--- src/rtl/igmp_pkg.sv ---
// Shared definitions for the IGMP receive path: header geometry, checksum
// constant and the header assembler state encoding.
package igmp_pkg;

   localparam int unsigned HDR_BYTES = 16;
   localparam int unsigned ACC_W     = 24;
   localparam logic [15:0] CSUM_GOOD = 16'hFFFF;

   typedef enum logic [2:0] {
      IDLE,
      COLLECT,
      DRAIN,
      FINAL,
      HOLD
   } state_e;

endpackage

--- src/rtl/igmp_csum_accum.sv ---
// Byte-serial one's-complement accumulator: pairs even/odd bytes into 16-bit
// words, pads a trailing odd byte with zero and folds the sum to 16 bits.
module igmp_csum_accum
   import igmp_pkg::*;
(
   input  logic        clk,
   input  logic        rst,
   input  logic        clr_i,
   input  logic        byte_vld_i,
   input  logic [7:0]  byte_i,
   output logic [15:0] fold_o
);

   logic [ACC_W-1:0] acc_q, acc_d;
   logic [7:0]       hi_q, hi_d;
   logic             odd_q, odd_d;
   logic [ACC_W:0]   total;
   logic [16:0]      fold1;

   // A clear with a byte present restarts pairing with that byte as index 0.
   always_comb begin
      acc_d = acc_q;
      hi_d  = hi_q;
      odd_d = odd_q;
      if (clr_i) begin
         acc_d = '0;
         hi_d  = '0;
         odd_d = 1'b0;
         if (byte_vld_i) begin
            hi_d  = byte_i;
            odd_d = 1'b1;
         end
      end else if (byte_vld_i) begin
         if (odd_q) begin
            acc_d = acc_q + ACC_W'({hi_q, byte_i});
            odd_d = 1'b0;
         end else begin
            hi_d  = byte_i;
            odd_d = 1'b1;
         end
      end
   end

   always_ff @(posedge clk) begin
      if (rst) begin
         acc_q <= '0;
         hi_q  <= '0;
         odd_q <= 1'b0;
      end else begin
         acc_q <= acc_d;
         hi_q  <= hi_d;
         odd_q <= odd_d;
      end
   end

   // Pending high byte counts as a zero-padded word; two end-around folds suffice.
   always_comb begin
      total  = (ACC_W+1)'(acc_q) + (ACC_W+1)'(odd_q ? {hi_q, 8'h00} : 16'h0000);
      fold1  = {1'b0, total[15:0]} + 17'(total[ACC_W:16]);
      fold_o = fold1[15:0] + 16'(fold1[16]);
   end

endmodule

--- src/rtl/igmp_header_assembler.sv ---
// Packs the first 16 bytes of an IGMP message into four header words and
// reports checksum and length status with a ready/valid header handshake.
module igmp_header_assembler
   import igmp_pkg::*;
#(
   parameter int unsigned MAX_BYTES = 64
) (
   input  logic        clk,
   input  logic        rst,
   input  logic        in_valid,
   input  logic [7:0]  in_data,
   input  logic        in_sop,
   input  logic        in_eop,
   output logic        in_ready,
   output logic [31:0] h1,
   output logic [31:0] h2,
   output logic [31:0] h3,
   output logic [31:0] h4,
   output logic        hdr_valid,
   input  logic        hdr_ready,
   output logic        csum_ok,
   output logic        len_err
);

   localparam int unsigned      CNT_W    = $clog2(MAX_BYTES + 2);
   localparam logic [CNT_W-1:0] CNT_SAT  = CNT_W'(MAX_BYTES + 1);
   localparam logic [CNT_W-1:0] CNT_MAX  = CNT_W'(MAX_BYTES);
   localparam logic [CNT_W-1:0] CNT_HDR  = CNT_W'(HDR_BYTES);
   localparam logic [CNT_W-1:0] CNT_LAST = CNT_W'(HDR_BYTES - 1);

   state_e                     state_q, state_d;
   logic [CNT_W-1:0]           cnt_q, cnt_d;
   logic                       ovf_q, ovf_d;
   logic [8*HDR_BYTES-1:0]     hdr_q, hdr_d;
   logic                       csum_ok_q, csum_ok_d;
   logic                       len_err_q, len_err_d;
   logic                       hdr_valid_q, hdr_valid_d;
   logic                       in_ready_q, in_ready_d;
   logic                       accept;
   logic                       acc_clr;
   logic                       acc_vld;
   logic [6:0]                 bpos;
   logic [15:0]                fold;

   igmp_csum_accum u_csum (
      .clk        (clk),
      .rst        (rst),
      .clr_i      (acc_clr),
      .byte_vld_i (acc_vld),
      .byte_i     (in_data),
      .fold_o     (fold)
   );

   always_comb begin
      state_d   = state_q;
      cnt_d     = cnt_q;
      ovf_d     = ovf_q;
      hdr_d     = hdr_q;
      csum_ok_d = csum_ok_q;
      len_err_d = len_err_q;
      acc_clr   = 1'b0;
      acc_vld   = 1'b0;
      accept    = in_valid && in_ready_q;
      bpos      = {~cnt_q[3:0], 3'b000};
      case (state_q)
         IDLE, COLLECT, DRAIN: begin
            if (accept) begin
               if (in_sop) begin
                  hdr_d                  = '0;
                  hdr_d[8*HDR_BYTES-1 -: 8] = in_data;
                  cnt_d                  = CNT_W'(1);
                  ovf_d                  = 1'b0;
                  acc_clr                = 1'b1;
                  acc_vld                = 1'b1;
                  state_d                = in_eop ? FINAL : COLLECT;
               end else if (state_q != IDLE) begin
                  if (cnt_q < CNT_HDR) hdr_d[bpos +: 8] = in_data;
                  acc_vld = (cnt_q < CNT_MAX);
                  if (cnt_q != CNT_SAT) cnt_d = cnt_q + CNT_W'(1);
                  if (cnt_q >= CNT_MAX) ovf_d = 1'b1;
                  if (in_eop) state_d = FINAL;
                  else if (state_q == COLLECT && cnt_q == CNT_LAST) state_d = DRAIN;
               end
            end
         end
         FINAL: begin
            csum_ok_d = (fold == CSUM_GOOD);
            len_err_d = (cnt_q < CNT_HDR) || ovf_q;
            state_d   = HOLD;
         end
         HOLD: begin
            if (hdr_valid_q && hdr_ready) state_d = IDLE;
         end
         default: state_d = IDLE;
      endcase
      // Valid asserts on the second cycle of HOLD, once the flags are registered.
      hdr_valid_d = (state_q == HOLD) && (state_d == HOLD);
      in_ready_d  = (state_d == IDLE) || (state_d == COLLECT) || (state_d == DRAIN);
   end

   always_ff @(posedge clk) begin
      if (rst) begin
         state_q     <= IDLE;
         cnt_q       <= '0;
         ovf_q       <= 1'b0;
         hdr_q       <= '0;
         csum_ok_q   <= 1'b0;
         len_err_q   <= 1'b0;
         hdr_valid_q <= 1'b0;
         in_ready_q  <= 1'b0;
      end else begin
         state_q     <= state_d;
         cnt_q       <= cnt_d;
         ovf_q       <= ovf_d;
         hdr_q       <= hdr_d;
         csum_ok_q   <= csum_ok_d;
         len_err_q   <= len_err_d;
         hdr_valid_q <= hdr_valid_d;
         in_ready_q  <= in_ready_d;
      end
   end

   assign h1        = hdr_q[127:96];
   assign h2        = hdr_q[95:64];
   assign h3        = hdr_q[63:32];
   assign h4        = hdr_q[31:0];
   assign hdr_valid = hdr_valid_q;
   assign in_ready  = in_ready_q;
   assign csum_ok   = csum_ok_q;
   assign len_err   = len_err_q;

endmodule

--- config.mk ---
export PLATFORM = ihp-sg13g2
export DESIGN_NAME = igmp_header_assembler
export DESIGN_NICKNAME = d
export VERILOG_FILES = /design/src/rtl/igmp_pkg.sv /design/src/rtl/igmp_csum_accum.sv /design/src/rtl/igmp_header_assembler.sv
export SDC_FILE = /design/constraint.sdc
export NUM_CORES = 1
export LEC_CHECK = 0
export BUFFER_PORTS_ARGS = -buffer_cell sg13g2_buf_2
export CORE_UTILIZATION = 45
export CTS_CLUSTER_SIZE = 6
export DETAILED_ROUTE_END_ITERATION = 8
export PLACE_DENSITY_LB_ADDON = 0.25
export SLEW_MARGIN = 20
export SYNTH_ARGS = -nofsm -noshare
export SYNTH_HDL_FRONTEND = slang
export SYNTH_SLANG_ARGS = --single-unit
--- constraint.sdc ---
create_clock -name clk -period 4.3 [get_ports clk]
set_clock_uncertainty 0.2 [all_clocks]
set_input_delay 0.215 -clock clk [delete_from_list [all_inputs] [get_ports clk]]
set_output_delay 0.215 -clock clk [all_outputs]
set_load 0.02 [all_outputs]
==> run_results.csv, run 1 <==
group,metric,value,unit
clocking,cts_tree,"done",
timing,layout_setup_ws,1.43,ns
layout,areaGrowthSynthToFinish,20.6,%
floorplanning,die_h,236,µm
layout,final_util,0.558,
floorplanning,taps,0,
timing,maxSlewViolCount,0,
worst_hold_path,hold-path-cell-count,2,
power_and_ir_drop,vdd_drop_max,3.61,mV
clocking,cts_buffers,49,
worst_hold_path,min_path_type,"reg2reg",
place,postPlaceCellArea,20200,µm²
drt,ant_nets,0,
layout,final_cell_area,22000,µm²
timing,fin_crit,2.87,ns
grt,grt_util_all_layers,0.0993,
run_status,violations,"max-fanout violations",
setup_path,path_buf_inv,4,
timing,setup_viol,0,
setup_path,rr_startpoint,"u_csum.acc_q[2]$_SDFFE_PP0P_",
clocking,insertion_delay,0.38,ns
clocking,clockBufferDepth,3,
setup_path,end_kind,"flip-flop",
power_and_ir_drop,leakage,1200,nW
clocking,htree_levels,5,
drt,wirelength_metal2,21800,µm
clocking,cts_resized,0,
synth,synth-seq-cells,176,
layout,diodes,0,
synth,syn_area,18200,µm²
floorplanning,initial_core_util,0.463,
layout,n_fill_cell,2219,
layout,final_nets,1563,
place,dpl.hpwl,32200,µm
layout,drive_gt1_frac,0.132,
synth,syn_avg_cell_area,15.2,µm²
synth,syn_inst,1200,
floorplanning,die_x,236,µm
worst_hold_path,worst_hold_startpoint,"len_err$_SDFFE_PP0P_",
worst_hold_path,min_to,"len_err$_SDFFE_PP0P_",
setup_path,worstRegToRegCells,15,
clocking,cts_setup_buffers,0,
synth,ys_warn_count,1,
grt,grt_pass1_vias,9535,
synth,synth.distinct_cells,39,
setup_path,path_class,"in2reg",
clocking,clock_sinks,176,
setup_path,max_stage_delay,0.37,ns
place,portBuffers,145,
floorplanning,rows,52,
drt,drc_errors,0,
floorplanning,io_pins,146,
setup_path,worstPathMaxFanout,8,
setup_path,slowest_stage,"dlygate4sd3_1",
drt,dr.pass1.iters,5,
clocking,cts_hold_buf,14,
timing,holdWs,0.0918,ns
setup_path,worstPathArrival,2.93,ns
run_status,status,"finished with violations",
floorplanning,die_area,55900,µm²
flow_run,maxCapViolations,0,
timing,rsz0062_at_grt,"no",
drt,wl_metal4,1620,µm
place,place_ws,1.49,ns
timing,hold_viol,0,
drt,wire_per_inst,26.9,µm
timing,period_share,0.668,
timing,fmax,348,MHz
timing,setup_tns,0,ns
setup_path,cp-start-kind,"primary input",
setup_path,r2r_end,"u_csum.acc_q[19]$_SDFFE_PP0P_",
place,place_congestion,0.536,
clocking,clk_pin_slew,0.03,ns
setup_path,cp_top_family,"compound AO/OA/AOI/OAI gates",
clocking,cts-root-buf,"buf_8",
grt,antenna_found_initial,0,
drt,wirelength,42100,µm
grt,overflow,0,
timing,tightest_slew,0.817,ns
drt,viasPerCell,5.99,
setup_path,r2r_slack,1.56,ns
synth,ys.flop_type,"dfrbpq_1",
setup_path,crit_chain,"dlygate4sd3_1 -> buf_2 -> buf_1 -> a22oi_1 -> o21ai_1 -> a221oi_1 -> a21o_1 -> a221oi_1 -> nand3b_1 -> o21ai_1 -> a21oi_2 -> a21o_2 -> nand4_1 -> nand3_1 -> buf_1 -> nand4_1 -> mux2_1",
timing,relSlewSlack,0.674,
floorplanning,coreArea,39400,µm²
setup_path,crit_required,4.36,ns
timing,fanout_violations,1,
power_and_ir_drop,power.density,187,nW/µm²
drt,drt_iter0_markers,647,
grt,grt_max_degree,17,
drt,via_count,9356,
synth,ys_seq_area_frac,0.473,
grt,grt_pass1_wl,65000,µm
drt,wl_metal3,18600,µm
## tightest hold or removal path, stage by stage (launching register included)
cell	delay, ns
dfrbpq_1	0.18
a21oi_1	0.04
nor3_1	0.04
## kinds of logic after synthesis
group,count (synthesis),share of synthesized area
AO/OA/AOI/OAI,305,0.168
other,1,0.000398
flip-flops,176,0.473
multiplexers,7,0.00696
XOR/XNOR,45,0.0358
AND/OR/NAND/NOR,509,0.235
buffers and inverters,157,0.0809
## cells in the final DEF, fill, tap and decap left out, types with 2 or more instances in the layout
cell and n:
nor2_1 176, dfrbpq_1 176, tiehi 176, buf_2 145, a21oi_1 110, a22oi_1 97
nand2_1 94, buf_1 92, nand3_1 87, o21ai_1 71, inv_1 44, nand2b_1 35
buf_8 33, xnor2_1 31, nor3_1 25, and2_1 21, buf_16 16, a21o_1 15
nor2b_1 14, xor2_1 14, dlygate4sd3_1 14, nand4_1 13, a221oi_1 9, or2_1 8
nor4_1 7, mux2_1 7, and3_1 6, nand3b_1 6, and4_1 4, nor2_2 3
nor4_2 2, or3_1 2, a21oi_2 2, and3_2 2, or4_1 2
## routing by layer
metal	global-route usage	share of wire	up-vias
Metal1	-	-	4814
Metal2	0.244	0.52	4296
Metal3	0.159	0.44	242
Metal4	0.00234	0.039	4
Metal5	0	0.00043	-
## synth_stat cells, types with 4 or more instances
cell type | number | area [µm²]
nor4_1 | 7 | 76.2
inv_1 | 28 | 152
nand2_1 | 94 | 682
nor3_1 | 25 | 227
nand2b_1 | 35 | 318
buf_1 | 92 | 668
and3_1 | 6 | 76.2
buf_16 | 4 | 181
nand4_1 | 13 | 142
a221oi_1 | 9 | 131
xor2_1 | 14 | 203
nand3_1 | 87 | 789
a21oi_1 | 110 | 998
dfrbpq_1 | 176 | 8620
nor2_1 | 176 | 1280
and4_1 | 4 | 58.1
a21o_1 | 15 | 191
buf_4 | 19 | 276
and2_1 | 21 | 191
buf_8 | 5 | 118
nor2b_1 | 14 | 127
xnor2_1 | 31 | 450
or2_1 | 8 | 72.6
a22oi_1 | 97 | 1050
nand3b_1 | 6 | 76.2
o21ai_1 | 71 | 644
buf_2 | 8 | 72.6
mux2_1 | 7 | 127
## flip-flops by register name, summed over array words and instances, names as in the netlist
| signal | cells |
|---|---|
| cnt_q | 7 |
| csum_ok | 1 |
| u_csum.hi_q | 8 |
| hdr_q | 128 |
| u_csum.odd_q | 1 |
| len_err | 1 |
| u_csum.acc_q | 24 |
| state_q | 3 |
| in_ready | 1 |
| ovf_q | 1 |
| hdr_valid | 1 |
## cell type report
class	count	area [µm²]	share of cell area
inverters	29	160	0.00726
clock inverters	16	87.1	0.00396
multi-input cells	866	8140	0.370
repair buffers	251	2210	0.101
tie cells	176	1280	0.0581
flip-flops and latches	176	8620	0.392
clock buffers	49	1500	0.0684
## worst max path at each step
stage	start	cells after the start	end	slack (ns)
global placement	in_data[0]	16	u_csum.acc_q[19]$_SDFFE_PP0P_	1.64
detailed placement	in_data[2]	16	u_csum.acc_q[19]$_SDFFE_PP0P_	1.49
floorplan	u_csum.acc_q[4]$_SDFFE_PP0P_	18	u_csum.acc_q[17]$_SDFFE_PP0P_	2.00
global route	in_data[2]	17	u_csum.acc_q[19]$_SDFFE_PP0P_	1.28
CTS	in_data[2]	17	u_csum.acc_q[19]$_SDFFE_PP0P_	1.49
finish	in_data[2]	17	u_csum.acc_q[19]$_SDFFE_PP0P_	1.43
## stage by stage
| stage | cells | power, mW |
|---|---|---|
| floorplan | 1375 | 2.40 |
| global placement | 1484 | 2.45 |
| detailed placement | 1484 | 2.45 |
| CTS | 1563 | 4.12 |
| global route | 1563 | 4.23 |
| finish | 1563 | 4.11 |
## power by group
group | switching, mW | internal, mW
combinational | 0.140 | 0.0549
clock | 0.553 | 1.12
sequential | 0.0106 | 2.24
Note: power is estimated with default switching activity, not from simulation.
==> run 2: changes to the inputs <==
--- a/config.mk
+++ b/config.mk
@@ -5,6 +5,7 @@
 export SDC_FILE = /design/constraint.sdc
 export NUM_CORES = 1
 export LEC_CHECK = 0
+export ABC_AREA = 1
 export BUFFER_PORTS_ARGS = -buffer_cell sg13g2_buf_2
 export CORE_UTILIZATION = 45
 export CTS_CLUSTER_SIZE = 6
==> constraint.sdc (replaced) <==
create_clock -name clk -period 2.85 [get_ports clk]
set_clock_uncertainty 0.2 [all_clocks]
set_input_delay 0.1425 -clock clk [delete_from_list [all_inputs] [get_ports clk]]
set_output_delay 0.1425 -clock clk [all_outputs]
set_load 0.02 [all_outputs]
==> run_results.csv, run 2 <==
group,metric,value,unit
drt,viasPerCell,5.55,
layout,final_nets,1677,
power_and_ir_drop,vdd_drop_max,4.58,mV
timing,hold_viol,0,
layout,drive_gt1_frac,0.147,
flow_run,maxCapViolations,0,
worst_hold_path,min_path_type,"reg2reg",
synth,synth_top_cell_area_share,0.491,
synth,synth_most_common_cell,"nor2_1",
timing,holdWs,0.0868,ns
clocking,insertion_delay,0.37,ns
drt,drt_iter0_markers,588,
drt,wirelength_metal2,19700,µm
place,place_ws,0.520,ns
synth,ys_warn_count,1,
synth,synth.distinct_cells,32,
timing,fin_crit,2.37,ns
floorplanning,initial_core_util,0.463,
layout,top_register,"hdr_q",
setup_path,crit_top_cell,"nand2_2",
setup_path,cp-start-kind,"flip-flop",
synth,synth_commonest_cells,"nor2_1 (189), a21oi_1 (180), dfrbpq_1 (176)",
run_status,status,"finished with violations",
layout,finalNonFillerCells,1677,
timing,tightest_slew,0.541,ns
clocking,cts_hold_buf,14,
layout,final_cell_area,22000,µm²
setup_path,path_depth,24,
layout,mostFrequentLayoutCell,"nor2_1",
setup_path,crit_chain,"buf_1 -> buf_1 -> a21oi_1 -> nor2_2 -> nand2_2 -> nand2_2 -> nand2_2 -> nand2_2 -> nand2_2 -> inv_2 -> nand2_2 -> nor2_2 -> inv_2 -> nor2_2 -> inv_2 -> o21ai_1 -> nand4_1 -> nor2_1 -> nand2_1 -> nor2_2 -> o21ai_1 -> nor2_2 -> nand2_1 -> a21oi_2",
setup_path,crit_start,"u_csum.odd_q$_SDFFE_PP0P_",
setup_path,rr_startpoint,"u_csum.odd_q$_SDFFE_PP0P_",
clocking,cts_setup_buffers,0,
place,dpl.hpwl,31800,µm
place,portBuffers,145,
drt,dr.pass1.iters,5,
setup_path,endpoint,"csum_ok$_SDFFE_PP0P_",
timing,layout_setup_ws,0.477,ns
floorplanning,die_x,232,µm
clocking,cts_buffers,49,
synth,synth-seq-cells,176,
synth,synth_area_leaders,"dfrbpq_1 (49%), a21oi_1 (9.3%), nor2_1 (7.8%)",
drt,wirelength,39800,µm
clocking,cts_resized,0,
floorplanning,taps,0,
floorplanning,die_area,54100,µm²
power_and_ir_drop,leakage,1100,nW
floorplanning,coreArea,37900,µm²
layout,largest_registers,"hdr_q (128), u_csum.acc_q (24), u_csum.hi_q (8)",
drt,via_count,9310,
setup_path,path_buf_inv,5,
setup_path,max_stage_delay,0.21,ns
timing,relSlewSlack,0.784,
clocking,clockBufferDepth,3,
setup_path,crit_required,2.90,ns
floorplanning,die_h,232,µm
timing,maxSlewViolCount,0,
synth,yosysTopAreaCell,"dfrbpq_1",
timing,setup_viol,0,
clocking,htree_levels,5,
timing,fanout_violations,1,
setup_path,end_kind,"flip-flop",
timing,fmax,421,MHz
grt,overflow,0,
synth,syn_area,17600,µm²
clocking,cts_tree,"done",
layout,largest_reg_flops,128,
timing,rsz0062_at_grt,"no",
floorplanning,io_pins,146,
run_status,violations,"max-fanout violations",
layout,diodes,0,
setup_path,worstPathArrival,2.42,ns
place,dp_cells,1598,
drt,drc_errors,0,
setup_path,worstPathMaxFanout,8,
place,postPlaceCellArea,20200,µm²
synth,syn_inst,1267,
floorplanning,rows,51,
drt,top_layer_used,"Metal5",
power_and_ir_drop,power.density,290,nW/µm²
drt,ant_nets,0,
setup_path,path_class,"reg2reg",
layout,final_cell_mix,"nor2_1 (189), a21oi_1 (180), dfrbpq_1 (176), tiehi (176), inv_1 (169)",
grt,grt_max_degree,17,
timing,period_share,0.833,
clocking,cts-root-buf,"buf_8",
grt,grt_pass1_wl,62000,µm
setup_path,slowest_stage,"dfrbpq_1",
layout,final_util,0.579,
place,place_congestion,0.546,
synth,ys_seq_area_frac,0.491,
clocking,clock_sinks,176,
drt,wire_per_inst,23.8,µm
synth,syn_avg_cell_area,13.9,µm²
setup_path,r2r_end,"csum_ok$_SDFFE_PP0P_",
grt,grt_pass1_vias,9511,
setup_path,cp_top_family,"simple AND/OR/NAND/NOR gates",
setup_path,worstRegToRegCells,24,
synth,ys.flop_type,"dfrbpq_1",
drt,wl_metal4,1380,µm
grt,antenna_found_initial,0,
drt,wl_metal3,18700,µm
layout,areaGrowthSynthToFinish,25.2,%
power_and_ir_drop,power,6.37,mW
timing,setup_tns,0,ns
setup_path,r2r_slack,0.48,ns
grt,grt_util_all_layers,0.0975,
clocking,clk_pin_slew,0.03,ns
==> run 2: power by group <==
part / internal, mW / switching [mW]
Clock: 1.68 / 0.831
Combinational: 0.119 / 0.263
Sequential: 3.44 / 0.0301
==> run 2: metal layers <==
layer / GRT usage / up-vias
Metal3: 0.163 / 224
Metal4: 0.00113 / 2
Metal2: 0.232 / 4201
Metal1: - / 4883
Metal5: 0 / -
==> run 2: area by class of cell <==
type	instances	area (µm²)
flip-flops and latches	176	8620
tie cells	176	1280
fillers	2161	16000
repair buffers	245	2170
clock inverters	16	87.1
clock buffers	49	1500
inverters	162	902
multi-input cells	853	7420
==> run 2: cell families (layout without fill, tap and decap cells) <==
logic type,Yosys count,in the layout,synth area share
other,1,176,0.000414
AND/OR/NAND/NOR,553,553,0.258
buffers and inverters,237,472,0.0857
XOR/XNOR,20,20,0.0165
flip-flops,176,176,0.491
AO/OA/AOI/OAI,280,280,0.148
==> run 2: worst min-delay path: stages, from the launching register on <==
cell	delay (ns)
dfrbpq_1	0.17
inv_1	0.03
a21oi_1	0.05
==> run 2: worst min path at each step <==
stage | start | endpoint | slack (ns) | cells after the start
after detailed placement | hdr_q[59]$_SDFFE_PP0P_ | hdr_q[59]$_SDFFE_PP0P_ | 0.08 | 2
final | hdr_q[59]$_SDFFE_PP0P_ | hdr_q[59]$_SDFFE_PP0P_ | 0.09 | 2
after CTS | hdr_q[59]$_SDFFE_PP0P_ | hdr_q[59]$_SDFFE_PP0P_ | 0.1 | 2
after global routing | hdr_q[59]$_SDFFE_PP0P_ | hdr_q[59]$_SDFFE_PP0P_ | 0.11 | 2
after global placement | ovf_q$_SDFFE_PP0P_ | ovf_q$_SDFFE_PP0P_ | 0.08 | 2
after floorplan | in_data[1] | hdr_q[1]$_SDFFE_PP0P_ | 0.06 | 2
==> run 3: changes to the inputs <==
--- a/config.mk
+++ b/config.mk
@@ -5,7 +5,7 @@
 export SDC_FILE = /design/constraint.sdc
 export NUM_CORES = 1
 export LEC_CHECK = 0
-export ABC_AREA = 1
+export ABC_AREA = 0
 export BUFFER_PORTS_ARGS = -buffer_cell sg13g2_buf_2
 export CORE_UTILIZATION = 45
 export CTS_CLUSTER_SIZE = 6
==> constraint.sdc (replaced) <==
create_clock -name clk -period 1.95 [get_ports clk]
set_clock_uncertainty 0.2 [all_clocks]
set_input_delay 0.0975 -clock clk [delete_from_list [all_inputs] [get_ports clk]]
set_output_delay 0.0975 -clock clk [all_outputs]
set_load 0.02 [all_outputs]
==> run_results.csv, run 3 (same netlist as run 1, synthesis figures left out) <==
group,metric,value,unit
grt,grt_util_all_layers,0.104,
drt,drt_iter0_markers,626,
layout,final_cell_area,23700,µm²
clocking,clock_sinks,176,
clocking,cts-root-buf,"buf_8",
drt,dr.pass1.iters,4,
run_status,status,"finished with violations",
clocking,insertion_delay,0.38,ns
setup_path,rr_startpoint,"u_csum.acc_q[1]$_SDFFE_PP0P_",
setup_path,end_kind,"flip-flop",
layout,top_register,"hdr_q",
power_and_ir_drop,vdd_drop_max,8.00,mV
layout,diodes,0,
flow_run,maxCapViolations,0,
clocking,cts_buffers,49,
timing,fanout_violations,1,
setup_path,r2r_end,"u_csum.acc_q[23]$_SDFFE_PP0P_",
worst_hold_path,min_to,"hdr_q[43]$_SDFFE_PP0P_",
setup_path,cp-start-kind,"flip-flop",
timing,holdWs,0.0241,ns
timing,maxSlewViolCount,0,
layout,multi_input_comb_area,8250,µm²
grt,grt_max_degree,17,
layout,drive_gt1_frac,0.158,
timing,setup_tns,-3.46,ns
timing,fin_crit,2.24,ns
power_and_ir_drop,power.density,386,nW/µm²
timing,fmax,447,MHz
layout,mostFrequentLayoutCell,"buf_1",
layout,final_util,0.600,
drt,wire_per_inst,25.5,µm
power_and_ir_drop,leakage,1110,nW
timing,period_share,1.15,
place,portBuffers,145,
grt,grt_pass1_wl,68300,µm
place,dpl.hpwl,34400,µm
layout,largest_registers,"hdr_q (128), u_csum.acc_q (24), u_csum.hi_q (8)",
drt,wl_metal4,2260,µm
timing,relSlewSlack,0.791,
drt,wl_metal3,18900,µm
grt,overflow,0,
timing,rsz0062_at_grt,"yes",
clocking,clockBufferDepth,3,
timing,hold_viol,0,
clocking,clk_pin_slew,0.03,ns
drt,drc_errors,0,
layout,finalNonFillerCells,1751,
floorplanning,rows,52,
layout,areaGrowthSynthToFinish,29.7,%
drt,ant_nets,0,
drt,via_count,10200,
clocking,htree_levels,5,
layout,final_cell_mix,"buf_1 (241), tiehi (176), buf_2 (174), nor2_1 (168), dfrbpq_1 (168)",
place,dp_cells,1647,
setup_path,r2r_slack,-0.29,ns
floorplanning,initial_core_util,0.463,
floorplanning,taps,0,
worst_hold_path,hold-path-cell-count,6,
clocking,cts_tree,"done",
timing,setup_viol,15,
drt,wirelength_metal2,23500,µm
floorplanning,die_h,236,µm
setup_path,worstPathMaxFanout,8,
floorplanning,coreArea,39400,µm²
place,postPlaceCellArea,21500,µm²
layout,final_nets,1751,
floorplanning,die_area,55900,µm²
floorplanning,die_x,236,µm
drt,wirelength,44600,µm
worst_hold_path,min_path_type,"in2reg",
setup_path,path_class,"reg2reg",
drt,viasPerCell,5.81,
grt,antenna_found_initial,0,
grt,grt_pass1_vias,10000,
timing,layout_setup_ws,-0.289,ns
layout,seq_area,8640,µm²
power_and_ir_drop,power,9.13,mW
floorplanning,io_pins,146,
place,place_ws,-0.279,ns
setup_path,worstPathArrival,2.30,ns
layout,n_fill_cell,2145,
run_status,violations,"max-fanout violations, negative setup slack",
layout,largest_reg_flops,128,
setup_path,crit_required,2.01,ns
timing,tightest_slew,0.523,ns
setup_path,worstRegToRegCells,15,
place,place_congestion,0.530,
worst_hold_path,worst_hold_startpoint,"in_data[3]",
[run 3: where the power goes]
group	switching, mW	internal [mW]
registers	0.0168	4.93
logic	0.336	0.163
clock network	1.22	2.46
total	1.58	7.55
[run 3: worst max-delay path by stage]
stage | startpoint | end | slack, ns | depth (start not counted)
after floorplan | u_csum.acc_q[4]$_SDFFE_PP0P_ | u_csum.acc_q[17]$_SDFFE_PP0P_ | -0.33 | 18
after CTS | u_csum.acc_q[1]$_SDFFE_PP0P_ | u_csum.acc_q[19]$_SDFFE_PP0P_ | -0.25 | 15
final | u_csum.acc_q[1]$_SDFFE_PP0P_ | u_csum.acc_q[23]$_SDFFE_PP0P_ | -0.29 | 15
after global routing | u_csum.acc_q[1]$_SDFFE_PP0P_ | u_csum.acc_q[21]$_SDFFE_PP0P_ | -0.43 | 15
after global placement | in_data[1] | u_csum.acc_q[20]$_SDFFE_PP0P_ | -0.21 | 16
after detailed placement | u_csum.hi_q[6]$_SDFFE_PP0P_ | csum_ok$_SDFFE_PP0P_ | -0.28 | 13
[run 3: timing repair]
action                                  4_1_cts  5_1_grt
hold endpoints to repair                     51        3
pin swaps                                    33       29
gates resized for setup                      13       23
hold buffers                                 15        1
endpoints found under the setup margin       21       96
setup buffers                                16        9
[run 3: layout make-up]
type                       count  share of cell area
clock inverter                16             0.00368
multi-input combinational    866               0.349
inverter                      29             0.00682
sequential                   176               0.365
timing repair buffer         439               0.158
tie                          176              0.0540
clock buffer                  49              0.0635
[run 3: per-layer routing]
metal,part of all wire,track usage,vias to the layer above
Metal2,0.53,0.267,4656
Metal1,-,-,5185
Metal3,0.42,0.159,336
Metal4,0.051,0.00288,0
Metal5,0,0,-
[run 3: critical path, stage by stage, from the launching register on]
cell and delay (ns):
dfrbpq_2 0.20, a22oi_1 0.07, or3_1 0.17, a21o_1 0.13, a21o_1 0.13, a221oi_1 0.14, buf_1 0.12, nand3b_1 0.08
nand3_1 0.13, a21oi_2 0.09, a21o_2 0.10, nand4_1 0.12, nand3_1 0.09, buf_8 0.10, nand4_1 0.10, mux2_1 0.16
